## config.mk

```make
export PLATFORM = ihp-sg13g2
export DESIGN_NAME = gray_ticket_arbiter_flat
export DESIGN_NICKNAME = d
export VERILOG_FILES = /design/src/rtl/gray_ticket_arbiter_if.sv /design/src/rtl/gray_ticket_arbiter.sv /design/src/flat_wrapper.sv
export SDC_FILE = /design/constraint.sdc
export NUM_CORES = 1
export LEC_CHECK = 0
export BUFFER_PORTS_ARGS = -buffer_cell sg13g2_buf_2
export CORE_AREA = 18 18 81 84
export DETAILED_ROUTE_END_ITERATION = 10
export DIE_AREA = 0 0 99 102
export MAX_ROUTING_LAYER = Metal4
export PLACE_DENSITY = 0.81
export SLEW_MARGIN = 20
export SYNTH_ARGS = -nofsm -noshare
export SYNTH_HDL_FRONTEND = slang
export SYNTH_SLANG_ARGS = --single-unit
```

## constraint.sdc

```tcl
create_clock -name clk -period 2.8 [get_ports clk]
set_clock_uncertainty 0.1 [all_clocks]
set_input_delay 0.56 -clock clk [delete_from_list [all_inputs] [get_ports clk]]
set_output_delay 0.56 -clock clk [all_outputs]
set_load 0.02 [all_outputs]
```

## src/rtl/gray_ticket_arbiter_if.sv

```systemverilog
// Request/grant bundle between requesters and the Gray ticket arbiter.
// The arbiter drives only grant-side signals; requesters drive en, req and ack.
interface gray_ticket_arbiter_if #(
    parameter int NREQ  = 4,
    parameter int CBITS = 8
);
    localparam int IDW = (NREQ > 1) ? $clog2(NREQ) : 1;

    logic             en;
    logic [NREQ-1:0]  req;
    logic [NREQ-1:0]  ack;
    logic [NREQ-1:0]  gnt;
    logic [IDW-1:0]   gnt_id;
    logic [CBITS-1:0] ticket;
    logic             busy;
    logic             timeout;
    logic             wrap;
    logic             zero;
    // Observation of internal FSM state and priority pointer.
    logic             dbg_state;
    logic [IDW-1:0]   dbg_ptr;

    modport master (
        output en, req, ack,
        input  gnt, gnt_id, ticket, busy, timeout, wrap, zero, dbg_state, dbg_ptr
    );

    modport slave (
        input  en, req, ack,
        output gnt, gnt_id, ticket, busy, timeout, wrap, zero, dbg_state, dbg_ptr
    );
endinterface

```

## src/rtl/gray_ticket_arbiter.sv

```systemverilog
// Round-robin arbiter handing out Gray-coded tickets from one shared counter.
// Handshake: a grant is held until ack[gnt_id] is sampled high or TIMEOUT cycles pass.
module gray_ticket_arbiter #(
    parameter int NREQ    = 4,
    parameter int CBITS   = 8,
    parameter int TIMEOUT = 8
) (
    input logic                clk,
    input logic                rst,
    gray_ticket_arbiter_if.slave bus
);
    localparam int IDW = (NREQ > 1) ? $clog2(NREQ) : 1;
    localparam int TW  = $clog2(TIMEOUT + 1);

    localparam logic [0:0] S_IDLE  = 1'b0;
    localparam logic [0:0] S_GRANT = 1'b1;

    logic [0:0]       state_q,   state_d;
    logic [CBITS-1:0] cnt_q,     cnt_d;
    logic [IDW-1:0]   ptr_q,     ptr_d;
    logic [TW-1:0]    tmr_q,     tmr_d;
    logic [NREQ-1:0]  gnt_q,     gnt_d;
    logic [IDW-1:0]   gnt_id_q,  gnt_id_d;
    logic             timeout_q, timeout_d;
    logic             wrap_q,    wrap_d;

    logic             win_found;
    logic [IDW-1:0]   win_idx;
    logic [IDW-1:0]   cand;
    logic [IDW-1:0]   ptr_after;
    logic             ack_hit;
    logic             tmr_expired;

    // First requester at or after ptr, wrapping modulo NREQ.
    always_comb begin
        win_found = 1'b0;
        win_idx   = '0;
        cand      = '0;
        for (int i = 0; i < NREQ; i++) begin
            cand = IDW'((int'(ptr_q) + i) % NREQ);
            if (!win_found && bus.req[cand]) begin
                win_found = 1'b1;
                win_idx   = cand;
            end
        end
    end

    assign ptr_after   = (gnt_id_q == IDW'(NREQ - 1)) ? '0 : gnt_id_q + IDW'(1);
    assign ack_hit     = bus.ack[gnt_id_q];
    assign tmr_expired = (tmr_q == TW'(TIMEOUT - 1));

    always_comb begin
        state_d   = state_q;
        cnt_d     = cnt_q;
        ptr_d     = ptr_q;
        tmr_d     = tmr_q;
        gnt_d     = gnt_q;
        gnt_id_d  = gnt_id_q;
        timeout_d = 1'b0;
        wrap_d    = 1'b0;
        case (state_q)
            S_IDLE: begin
                gnt_d = '0;
                if (bus.en && win_found) begin
                    gnt_d    = NREQ'(1) << win_idx;
                    gnt_id_d = win_idx;
                    tmr_d    = '0;
                    state_d  = S_GRANT;
                end
            end
            S_GRANT: begin
                // Ack outranks the timer, so a last-cycle ack still consumes.
                if (ack_hit) begin
                    cnt_d   = cnt_q + CBITS'(1);
                    wrap_d  = (cnt_q == '1);
                    ptr_d   = ptr_after;
                    gnt_d   = '0;
                    state_d = S_IDLE;
                end else if (tmr_expired) begin
                    timeout_d = 1'b1;
                    ptr_d     = ptr_after;
                    gnt_d     = '0;
                    state_d   = S_IDLE;
                end else begin
                    tmr_d = tmr_q + TW'(1);
                end
            end
            default: begin
                gnt_d   = '0;
                state_d = S_IDLE;
            end
        endcase
    end

    always_ff @(posedge clk or posedge rst) begin
        if (rst) begin
            state_q   <= S_IDLE;
            cnt_q     <= '0;
            ptr_q     <= '0;
            tmr_q     <= '0;
            gnt_q     <= '0;
            gnt_id_q  <= '0;
            timeout_q <= 1'b0;
            wrap_q    <= 1'b0;
        end else begin
            state_q   <= state_d;
            cnt_q     <= cnt_d;
            ptr_q     <= ptr_d;
            tmr_q     <= tmr_d;
            gnt_q     <= gnt_d;
            gnt_id_q  <= gnt_id_d;
            timeout_q <= timeout_d;
            wrap_q    <= wrap_d;
        end
    end

    assign bus.gnt       = gnt_q;
    assign bus.gnt_id    = gnt_id_q;
    assign bus.ticket    = cnt_q ^ (cnt_q >> 1);
    assign bus.busy      = (state_q == S_GRANT);
    assign bus.timeout   = timeout_q;
    assign bus.wrap      = wrap_q;
    assign bus.zero      = (cnt_q == '0) & ~rst;
    assign bus.dbg_state = state_q;
    assign bus.dbg_ptr   = ptr_q;

    a_busy_gnt : assert property (@(posedge clk) disable iff (rst)
        bus.busy == (bus.gnt != '0));
    a_gnt_onehot : assert property (@(posedge clk) disable iff (rst)
        $onehot0(bus.gnt));
    a_pulse_excl : assert property (@(posedge clk) disable iff (rst)
        !(bus.timeout && bus.wrap));
endmodule

```

## src/flat_wrapper.sv

```systemverilog
// flat-port wrapper written by rule: the top's interface ports become plain ports
module gray_ticket_arbiter_flat 
#(
    parameter int NREQ    = 4,
    parameter int CBITS   = 8,
    parameter int TIMEOUT = 8
)
  (clk, rst, bus_en, bus_req, bus_ack, bus_gnt, bus_gnt_id, bus_ticket, bus_busy, bus_timeout, bus_wrap, bus_zero, bus_dbg_state, bus_dbg_ptr);
  gray_ticket_arbiter_if #(.NREQ(NREQ), .CBITS(CBITS)) bus_i ();
  input logic clk;
  input logic rst;
  input wire logic [$bits(bus_i.en)-1:0] bus_en;
  input wire logic [$bits(bus_i.req)-1:0] bus_req;
  input wire logic [$bits(bus_i.ack)-1:0] bus_ack;
  output wire logic [$bits(bus_i.gnt)-1:0] bus_gnt;
  output wire logic [$bits(bus_i.gnt_id)-1:0] bus_gnt_id;
  output wire logic [$bits(bus_i.ticket)-1:0] bus_ticket;
  output wire logic [$bits(bus_i.busy)-1:0] bus_busy;
  output wire logic [$bits(bus_i.timeout)-1:0] bus_timeout;
  output wire logic [$bits(bus_i.wrap)-1:0] bus_wrap;
  output wire logic [$bits(bus_i.zero)-1:0] bus_zero;
  output wire logic [$bits(bus_i.dbg_state)-1:0] bus_dbg_state;
  output wire logic [$bits(bus_i.dbg_ptr)-1:0] bus_dbg_ptr;
  assign bus_i.en = bus_en;
  assign bus_i.req = bus_req;
  assign bus_i.ack = bus_ack;
  assign bus_gnt = bus_i.gnt;
  assign bus_gnt_id = bus_i.gnt_id;
  assign bus_ticket = bus_i.ticket;
  assign bus_busy = bus_i.busy;
  assign bus_timeout = bus_i.timeout;
  assign bus_wrap = bus_i.wrap;
  assign bus_zero = bus_i.zero;
  assign bus_dbg_state = bus_i.dbg_state;
  assign bus_dbg_ptr = bus_i.dbg_ptr;
  gray_ticket_arbiter #(.NREQ(NREQ), .CBITS(CBITS), .TIMEOUT(TIMEOUT)) u_core (.clk(clk), .rst(rst), .bus(bus_i));
endmodule
```

Word-level counts from Yosys, hierarchy flattened:

Cells that the tools add are included.

* register bits: 23
* input bits: 11
* output and inout bits: 21
* logic and storage cells: 82

* add/subtract/negate cells: 6
* magnitude comparators: 5
* eq/ne operators: 7
* shift-type cells: 1
* multiplexer cells: 38
* bitwise logic cells: 4
* reduce and logical (&&, ||, !) cells: 13

Operators with widths (number)
* 2-to-1 mux 4 bit: 6
* 2-to-1 mux 1 bit: 17
* case mux 4 bit (2 select lines): 2
* less-than comparator 2 x 3 -> 1 bit (second input constant): 5
* 2-to-1 mux 2 bit: 7
* binary-select mux 1 bit (select 2 bit): 5
* adder 8 x 1 -> 8 bit (second input constant): 1
* equality test 8 bit (second input constant): 1
* zero test 8 bit: 1
* XOR 8 x 7 -> 8 bit: 1
* AND reduction 2 bit: 3
* adder 2 x 1 -> 2 bit (second input constant): 2
* adder 2 bit (second input constant): 2
* adder 4 x 1 -> 4 bit (second input constant): 1
* equality test 4 x 3 -> 1 bit (second input constant): 1
* logical AND 1 bit: 4
* != test 2 bit (second input constant): 2
* << shifter 1 x 2 -> 4 bit (first input constant): 1
* zero test 1 bit: 3
* != test 3 bit (second input constant): 1
* AND reduction 3 bit: 1
* equality test 2 bit (second input constant): 1
* != test 2 x 1 -> 1 bit (second input constant): 1
* inverter 1 bit: 2
* other kinds (3): 3

Depth between registers and ports, before layout:

Gate-level depths: netlist (run 1).

* depth in word-level cells: 15
* gate-level depth with buffers: 6
* depth with buffers taken out: 5

Worst setup path before layout (run 1):

OpenSTA, ideal clock, no wires.

* path kind: input to output
* start point: input port rst
* end point: output port bus_zero
* arrival: 1.386 ns
* data required time: 2.140 ns
* setup slack: 0.754 ns
* stages: 3
* path buffers: 0
* cells stage by stage: inv_1 -> nand3b_1 -> nor4_1

* longest elaborated chain between the ends: 2

RTL lines
* from (decl): RTL line flat_wrapper.sv:11 `input logic rst;`
* inverter 1 bit: RTL line gray_ticket_arbiter.sv:123 `assign bus.zero = (cnt_q == '0) & ~rst;`
* AND 1 bit: RTL line gray_ticket_arbiter.sv:123
* to (decl): RTL line flat_wrapper.sv:21 `output wire logic [$bits(bus_i.zero)-1:0] bus_zero;`

Every way passes these cells.

Final worst setup path (run 1):

Same ends and word-level chain as after synthesis.

==> results of run 1 <==
-- sequential cells by signal, summed over array words and instances, names as in the netlist --
| signal | cells |
|---|---|
| u_core.bus.gnt | 4 |
| u_core.bus.timeout | 1 |
| u_core.bus.dbg_ptr | 2 |
| u_core.bus.wrap | 1 |
| u_core.tmr_q | 4 |
| u_core.bus.gnt_id | 2 |
| u_core.bus.busy | 1 |
| u_core.cnt_q | 8 |
-- cells by family (layout without fill, tap and decap cells) --
group	after synthesis	after routing	share of synthesized area [%]
XOR/XNOR	16	16	11.2
flip-flops	23	23	54.3
multiplexers	3	3	3.58
buffers and inverters	11	48	3.93
AND/OR/NAND/NOR	41	41	17.9
AO/OA/AOI/OAI	19	19	9.09
-- area by class of cell --
class	instances	area share (%)
Sequential cell	23	47.1
Multi-Input combinational cell	79	36.3
Timing Repair Buffer	34	12.7
Clock buffer	5	1.90
Inverter	8	1.82
Clock inverter	1	0.228
-- critical path, cell delays in order --
cell             delay [ns]
sg13g2_buf_2           0.06
sg13g2_inv_1           0.06
sg13g2_nand3b_1        0.11
sg13g2_nor4_1          0.12
sg13g2_buf_2           0.14
-- placed cells by master, fill, tap and decap left out --
| master | instances |
|---|---|
| sg13g2_a221oi_1 | 1 |
| sg13g2_a21oi_1 | 6 |
| sg13g2_nand3_1 | 5 |
| sg13g2_a21o_1 | 3 |
| sg13g2_nor2_1 | 5 |
| sg13g2_and4_2 | 1 |
| sg13g2_and3_1 | 2 |
| sg13g2_o21ai_1 | 9 |
| sg13g2_buf_1 | 3 |
| sg13g2_nor4_1 | 3 |
| sg13g2_buf_2 | 36 |
| sg13g2_nand2_1 | 12 |
| sg13g2_mux4_1 | 1 |
| sg13g2_nand3b_1 | 2 |
| sg13g2_nor2b_1 | 2 |
| sg13g2_xnor2_1 | 7 |
| sg13g2_mux2_1 | 2 |
| sg13g2_inv_1 | 9 |
| sg13g2_or2_2 | 1 |
| sg13g2_and2_1 | 2 |
| sg13g2_or2_1 | 1 |
| sg13g2_dfrbpq_1 | 23 |
| sg13g2_nand2_2 | 1 |
| sg13g2_nor3_1 | 2 |
| sg13g2_xor2_1 | 9 |
| sg13g2_nand2b_1 | 2 |
-- synthesized netlist by cell type, drive strengths merged --
| master | n |
|---|---|
| a221oi | 1 |
| nor2 | 5 |
| inv | 8 |
| xor2 | 9 |
| mux4 | 1 |
| xnor2 | 7 |
| nand3b | 2 |
| nand3 | 5 |
| mux2 | 2 |
| nand2 | 13 |
| and3 | 2 |
| a21oi | 6 |
| nor4 | 3 |
| o21ai | 9 |
| nand2b | 2 |
| dfrbpq | 23 |
| and2 | 2 |
| buf | 3 |
| and4 | 1 |
| or2 | 2 |
| nor3 | 2 |
| a21o | 3 |
| nor2b | 2 |
-- routing by layer --
layer	part of all wire, %	vias to the layer above	routed length [um]
Metal5	0	-	0
Metal4	0.82	0	29
Metal3	36	12	1260
Metal2	64	374	2250
Metal1	-	475	-
-- metrics by stage --
stage | cells | utilization, % | instance area (um2) | total power, W
3_5_place_dp | 144 | 58.4 | 2340 | 0.00107
4_1_cts | 150 | 59.6 | 2390 | 0.00116
3_3_place_gp | 144 | 58.4 | 2340 | 0.00105
2_1_floorplan | 113 | - | 2080 | 0.000935
5_1_grt | 150 | 59.6 | 2390 | 0.00122
6_report | 150 | 59.6 | 2390 | 0.00115
-- power by group --
part | switching (W) | internal [W] | total [W]
registers | 0.0000829 | 0.000585 | 0.000668
clock network | 0.0000681 | 0.0000369 | 0.000105
logic | 0.000205 | 0.000177 | 0.000382
-- worst max-delay path by stage --
stage	cells past startpoint	slack, ns	to	start
6_report	5	1.10	bus_zero	rst
3_5_place_dp	5	1.09	bus_zero	rst
3_3_place_gp	5	1.15	bus_zero	rst
4_1_cts	5	1.08	bus_zero	rst
5_1_grt	4	0.99	bus_zero	u_core.cnt_q[3]
2_1_floorplan	3	0.75	bus_zero	rst
==> load_flow_metrics.sql, run 1 <==
INSERT INTO impl_metrics (metric_group, metric, value, unit) VALUES
('cts', 'cts_tree', 'built', ''),
('die', 'initial_core_util', '51.8', '%'),
('finish', 'layout.nets', '162', ''),
('finish', 'antenna_cells', '0', ''),
('cts', 'clk_root_buffer_cell', 'sg13g2_buf_2', ''),
('cts', 'post-cts-setup-buffer-count', '0', ''),
('placement', 'gp_congestion', '0.544', ''),
('grt', 'grt_start_max_net_pins', '9', ''),
('worst_setup_path', 'cp_data_required_time', '2.14', 'ns'),
('grt', 'groute.layer.metal4.usage', '0', '%'),
('logic_synthesis', 'synth_top_cells_by_area', 'sg13g2_dfrbpq_1 54%, sg13g2_xor2_1 6.3%, sg13g2_xnor2_1 4.9%', ''),
('grt', 'gr_layer_usage_metal2', '15.6', '%'),
('logic_synthesis', 'synth-seq-area-share', '54.3', '%'),
('drt', 'drt_first_iter_violations', '55', ''),
('worst_setup_path', 'critPathArrivalTime', '1.04', 'ns'),
('finish', 'layout-drive-gt1-share', '26.0', '%'),
('finish', 'layout-area-overhead-vs-synth', '15.2', '%'),
('hold_path', 'hold-path-endpoint', 'u_core.bus.gnt[0]', ''),
('grt', 'metal3_routing_resource_usage_after_global_routing', '6.43', '%'),
('die', 'die_height', '102', 'um'),
('finish', 'final-seq-area', '1130', 'um2'),
('placement', 'dpl_ws', '1.09', 'ns'),
('drt', 'drt.antenna.violating_nets', '0', ''),
('grt', 'antenna_found_initial', '0', ''),
('cts', 'cts.sink_count', '23', ''),
('cts', 'worstSkewPairLatency', '0.20', 'ns'),
('sta', 'timing_hold_violations_final', '0', ''),
('worst_setup_path', 'timing_worst_setup_path_type', 'primary input to output port', ''),
('finish', 'fillers', '215', ''),
('die', 'area_enclosed_by_the_die_boundary', '10100', 'um2'),
('grt', 'grt_total_ovfl', '0', ''),
('pwr', 'vdd_ir_drop_max', '1.66', 'mV'),
('cts', 'tritoncts_buffers', '5', ''),
('sta', 'final.hold.worst_slack', '0.197', 'ns'),
('hold_path', 'hold-path-cell-count', '2', ''),
('drt', 'post_drt_via_cell_ratio', '5.74', ''),
('logic_synthesis', 'yosysWarnings', '1', ''),
('grt', 'globalRouteTotalUtil', '7.26', '%'),
('grt', 'grt_pass1_wl', '5670', 'um'),
('logic_synthesis', 'synthesized_cell_area', '2080', 'um2'),
('die', 'die-width', '99', 'um'),
('worst_setup_path', 'worst_r2r_startpoint', 'u_core.bus.gnt_id[0]', ''),
('logic_synthesis', 'synth_top_cell_area_share', '54.3', '%'),
('sta', 'setup_violations', '0', ''),
('placement', 'detailedPlacementHpwl', '2870', 'um'),
('pwr', 'p_leak', '113', 'nW'),
('sta', 'max_slew_margin', '87.0', '%'),
('worst_setup_path', 'crit-reg2reg-capture', 'u_core.cnt_q[7]', ''),
('flow_run', 'max-cap-violations', '0', ''),
('sta', 'fmax', '587', 'MHz'),
('hold_path', 'hold_path.startpoint', 'u_core.bus.gnt[0]', ''),
('drt', 'drtPass1Iterations', '4', ''),
('cts', 'hold_buffers', '0', ''),
('finish', 'multi_input_area', '867', 'um2'),
('cts', 'post_cts_resized', '0', ''),
('logic_synthesis', 'syn-num-nets', '124', ''),
('drt', 'routedWlPerCell', '23.6', 'um'),
('outcome', 'run_status', 'finished clean', ''),
('pwr', 'power_density_over_cell_area', '483', 'nW/um2'),
('hold_path', 'hold_path.class', 'flop to flop', ''),
('logic_synthesis', 'netlist_instances', '113', ''),
('die', 'ios', '32', ''),
('sta', 'rsz0062_at_grt', 'false', ''),
('drt', 'dr_total_vias', '861', ''),
('die', 'nWellTaps', '0', ''),
('sta', 'drv_slew', '0', ''),
('logic_synthesis', 'yosysTopAreaCell', 'sg13g2_dfrbpq_1', ''),
('worst_setup_path', 'startpoint_type', 'primary input', ''),
('die', 'coreArea', '4010', 'um2'),
('sta', 'pins_over_their_fanout_limit', '0', ''),
('sta', 'finalWorstSetupSlack', '1.10', 'ns');
(Power assumes the default switching activity.)
==> run 2: changes to the inputs <==
--- a/config.mk
+++ b/config.mk
@@ -6,11 +6,10 @@
 export NUM_CORES = 1
 export LEC_CHECK = 0
 export BUFFER_PORTS_ARGS = -buffer_cell sg13g2_buf_2
-export CORE_AREA = 18 18 81 84
+export CORE_UTILIZATION = 47
 export DETAILED_ROUTE_END_ITERATION = 10
-export DIE_AREA = 0 0 99 102
 export MAX_ROUTING_LAYER = Metal4
-export PLACE_DENSITY = 0.81
+export PLACE_DENSITY = 0.76
 export SLEW_MARGIN = 20
 export SYNTH_ARGS = -nofsm -noshare
 export SYNTH_HDL_FRONTEND = slang
==> constraint.sdc (replaced) <==
create_clock -name clk -period 1.44 [get_ports clk]
set_clock_uncertainty 0.1 [all_clocks]
set_input_delay 0.288 -clock clk [delete_from_list [all_inputs] [get_ports clk]]
set_output_delay 0.288 -clock clk [all_outputs]
set_load 0.02 [all_outputs]
==> run 2 against run 1 <==
Worst setup slack lost 1.0 ns. Hold slack lost 0.0078 ns. Combinational power grew 100%. Clock power grew 94%. Cell count grew 3.3%. Count of clock-buffer cells in the layout is the same. Sequential share of layout area shrank 0.62 points. Design area grew 1.8%. Register-to-register slack lost 1.3 ns. Routed wire length shrank 1.8%. Critical path type is now flop to output port. Critical endpoint unchanged. Largest power group unchanged.
==> load_flow_metrics.sql, run 2 (synthesized netlist as in run 1, its figures left out) <==
INSERT INTO impl_metrics (metric_group, metric, value, unit) VALUES
('outcome', 'run_status', 'finished clean', ''),
('drt', 'drc', '0', ''),
('grt', 'antenna_found_initial', '0', ''),
('worst_setup_path', 'crit_path_frequent_cell', 'sg13g2_nor4_1', ''),
('sta', 'final.hold.worst_slack', '0.189', 'ns'),
('worst_setup_path', 'timing_worst_setup_path_type', 'flop to output port', ''),
('worst_setup_path', 'startpoint_type', 'flop', ''),
('finish', 'layout-area-overhead-vs-synth', '17.3', '%'),
('cts', 'clk_root_buffer_cell', 'sg13g2_buf_2', ''),
('die', 'initial_core_util', '49.1', '%'),
('sta', 'worst-slew-pin-transition', '0.247', 'ns'),
('finish', 'layout-drive-gt1-share', '27.7', '%'),
('worst_setup_path', 'worstPathBufferInverterCount', '1', ''),
('worst_setup_path', 'timing.critical_path.slowest_cell_delay', '0.25', 'ns'),
('sta', 'period_minus_slack', '1.35', 'ns'),
('cts', 'hold_buffers', '0', ''),
('die', 'ios', '32', ''),
('grt', 'grt_pass1_wl', '5860', 'um'),
('worst_setup_path', 'critical_path.top_delay_family', 'simple AND/OR/NAND/NOR gates', ''),
('pwr', 'p_leak', '123', 'nW'),
('sta', 'setup_violations', '0', ''),
('finish', 'antenna_cells', '0', ''),
('grt', 'globalRouteTotalUtil', '7.19', '%'),
('cts', 'cts.clk_slew.worst_paths', '0.06', 'ns'),
('worst_setup_path', 'crit_fanout', '6', ''),
('drt', 'drtPass1Iterations', '4', ''),
('drt', 'drt_first_iter_violations', '44', ''),
('sta', 'pins_over_their_fanout_limit', '0', ''),
('drt', 'drt_wl_total', '3470', 'um'),
('sta', 'drv_slew', '0', ''),
('worst_setup_path', 'critPathArrivalTime', '0.96', 'ns'),
('die', 'die-width', '101', 'um'),
('drt', 'post_drt_via_cell_ratio', '5.81', ''),
('finish', 'layout_commonest_cell', 'sg13g2_buf_2', ''),
('flow_run', 'max-cap-violations', '0', ''),
('finish', 'largest-register', 'u_core.cnt_q', ''),
('grt', 'grt_start_max_net_pins', '9', ''),
('pwr', 'finalPower', '0.00227', 'W'),
('grt', 'grt_pass1_vias', '944', ''),
('finish', 'fillers', '237', ''),
('placement', 'gp_congestion', '0.639', ''),
('cts', 'h-tree-depth', '2', ''),
('worst_setup_path', 'cp_data_required_time', '1.05', 'ns'),
('finish', 'layout.nets', '167', ''),
('finish', 'largest_register_ffs', '8', ''),
('worst_setup_path', 'worstSetupEndpointType', 'output port', ''),
('cts', 'clock_path_buffers', '2', ''),
('die', 'area_enclosed_by_the_die_boundary', '10300', 'um2'),
('worst_setup_path', 'cp_cell_sequence', 'nor4_1 > nand3b_1 > nor4_1 > buf_2', ''),
('placement', 'place.port_buffers', '31', ''),
('grt', 'grt_total_ovfl', '0', ''),
('cts', 'cts.sink_count', '23', ''),
('finish', 'fin_util', '57.6', '%'),
('sta', 'rsz0062_at_grt', 'false', ''),
('sta', 'timing_hold_violations_final', '0', ''),
('die', 'die_height', '101', 'um'),
('die', 'coreArea', '4230', 'um2'),
('placement', 'detailedPlacementHpwl', '2800', 'um'),
('sta', 'timing.final.crit_share', '93.6', '%'),
('die', 'nWellTaps', '0', ''),
('finish', 'layout_common_cells', '36 x sg13g2_buf_2, 20 x sg13g2_dfrbpq_1, 12 x sg13g2_nand2_1, 9 x sg13g2_o21ai_1, 9 x sg13g2_xor2_1', ''),
('sta', 'max_slew_margin', '90.2', '%'),
('cts', 'tritoncts_buffers', '5', ''),
('drt', 'drt.antenna.violating_nets', '0', ''),
('cts', 'cts_tree', 'built', ''),
('pwr', 'power_density_over_cell_area', '933', 'nW/um2'),
('pwr', 'vdd_ir_drop_max', '3.35', 'mV'),
('drt', 'dr_total_vias', '901', ''),
('cts', 'worstSkewPairLatency', '0.20', 'ns'),
('worst_setup_path', 'slowest_cp_cell', 'sg13g2_dfrbpq_1', ''),
('sta', 'fin_tns_setup', '0', 'ns'),
('hold_path', 'hold_path.class', 'flop to flop', ''),
('worst_setup_path', 'r2r_setup_slack', '0.16', 'ns'),
('die', 'rows', '17', ''),
('drt', 'routedWlPerCell', '22.4', 'um'),
('sta', 'fmax', '742', 'MHz');
run 2: tightest hold or removal path: stages (launching register included):
cell and delay [ns]:
sg13g2_dfrbpq_1 0.19, sg13g2_nand2_1 0.04, sg13g2_o21ai_1 0.04
run 2: what timing repair did:
action | CTS | global route
gates resized for setup | 0 | 3
endpoints found under the setup margin | 0 | 1
setup buffers | 0 | 3
run 2: metal layers:
metal / global-route usage, % / wire length [um] / vias to the layer above
Metal4: 0 / 33 / 0
Metal2: 13.7 / 2010 / 404
Metal1: - / - / 481
Metal5: - / 0 / -
Metal3: 7.71 / 1440 / 16
run 2: report_power, final:
group          total [W]  internal [W]  switching [W]
Sequential       0.00130       0.00114       0.000153
Combinational   0.000772      0.000363       0.000409
Clock           0.000204     0.0000717       0.000132
Total            0.00227       0.00158       0.000695
run 2: final timing paths:
check / startpoint / end / cells past startpoint
setup / recovery: u_core.cnt_q[6] / bus_zero / 4
hold / removal: u_core.bus.gnt[3] / u_core.bus.gnt[3] / 2
setup reg to reg: u_core.bus.gnt_id[0] / u_core.tmr_q[2] / 5
hold reg to reg: u_core.bus.gnt[3] / u_core.bus.gnt[3] / 2
max in group asynchronous: rst / u_core.bus.gnt[1] / 4
min in group asynchronous: rst / u_core.cnt_q[1] / 2
run 2: layout make-up:
type	count	area (um2)	share of cell area (%)
clock buffers	5	45.4	1.86
multi-input cells	79	867	35.6
repair buffers	39	339	13.9
inverters	8	45.4	1.86
flip-flops and latches	23	1130	46.5
clock inverters	1	5.44	0.224
run 2: per-stage QoR:
step	instances	setup WS (ns)	instance area, um2
after CTS	152	0.0372	2410
after detailed placement	146	0.151	2360
after global routing	155	0.00346	2430
after global placement	146	0.190	2360
after floorplan	113	0.147	2080
final	155	0.0921	2430
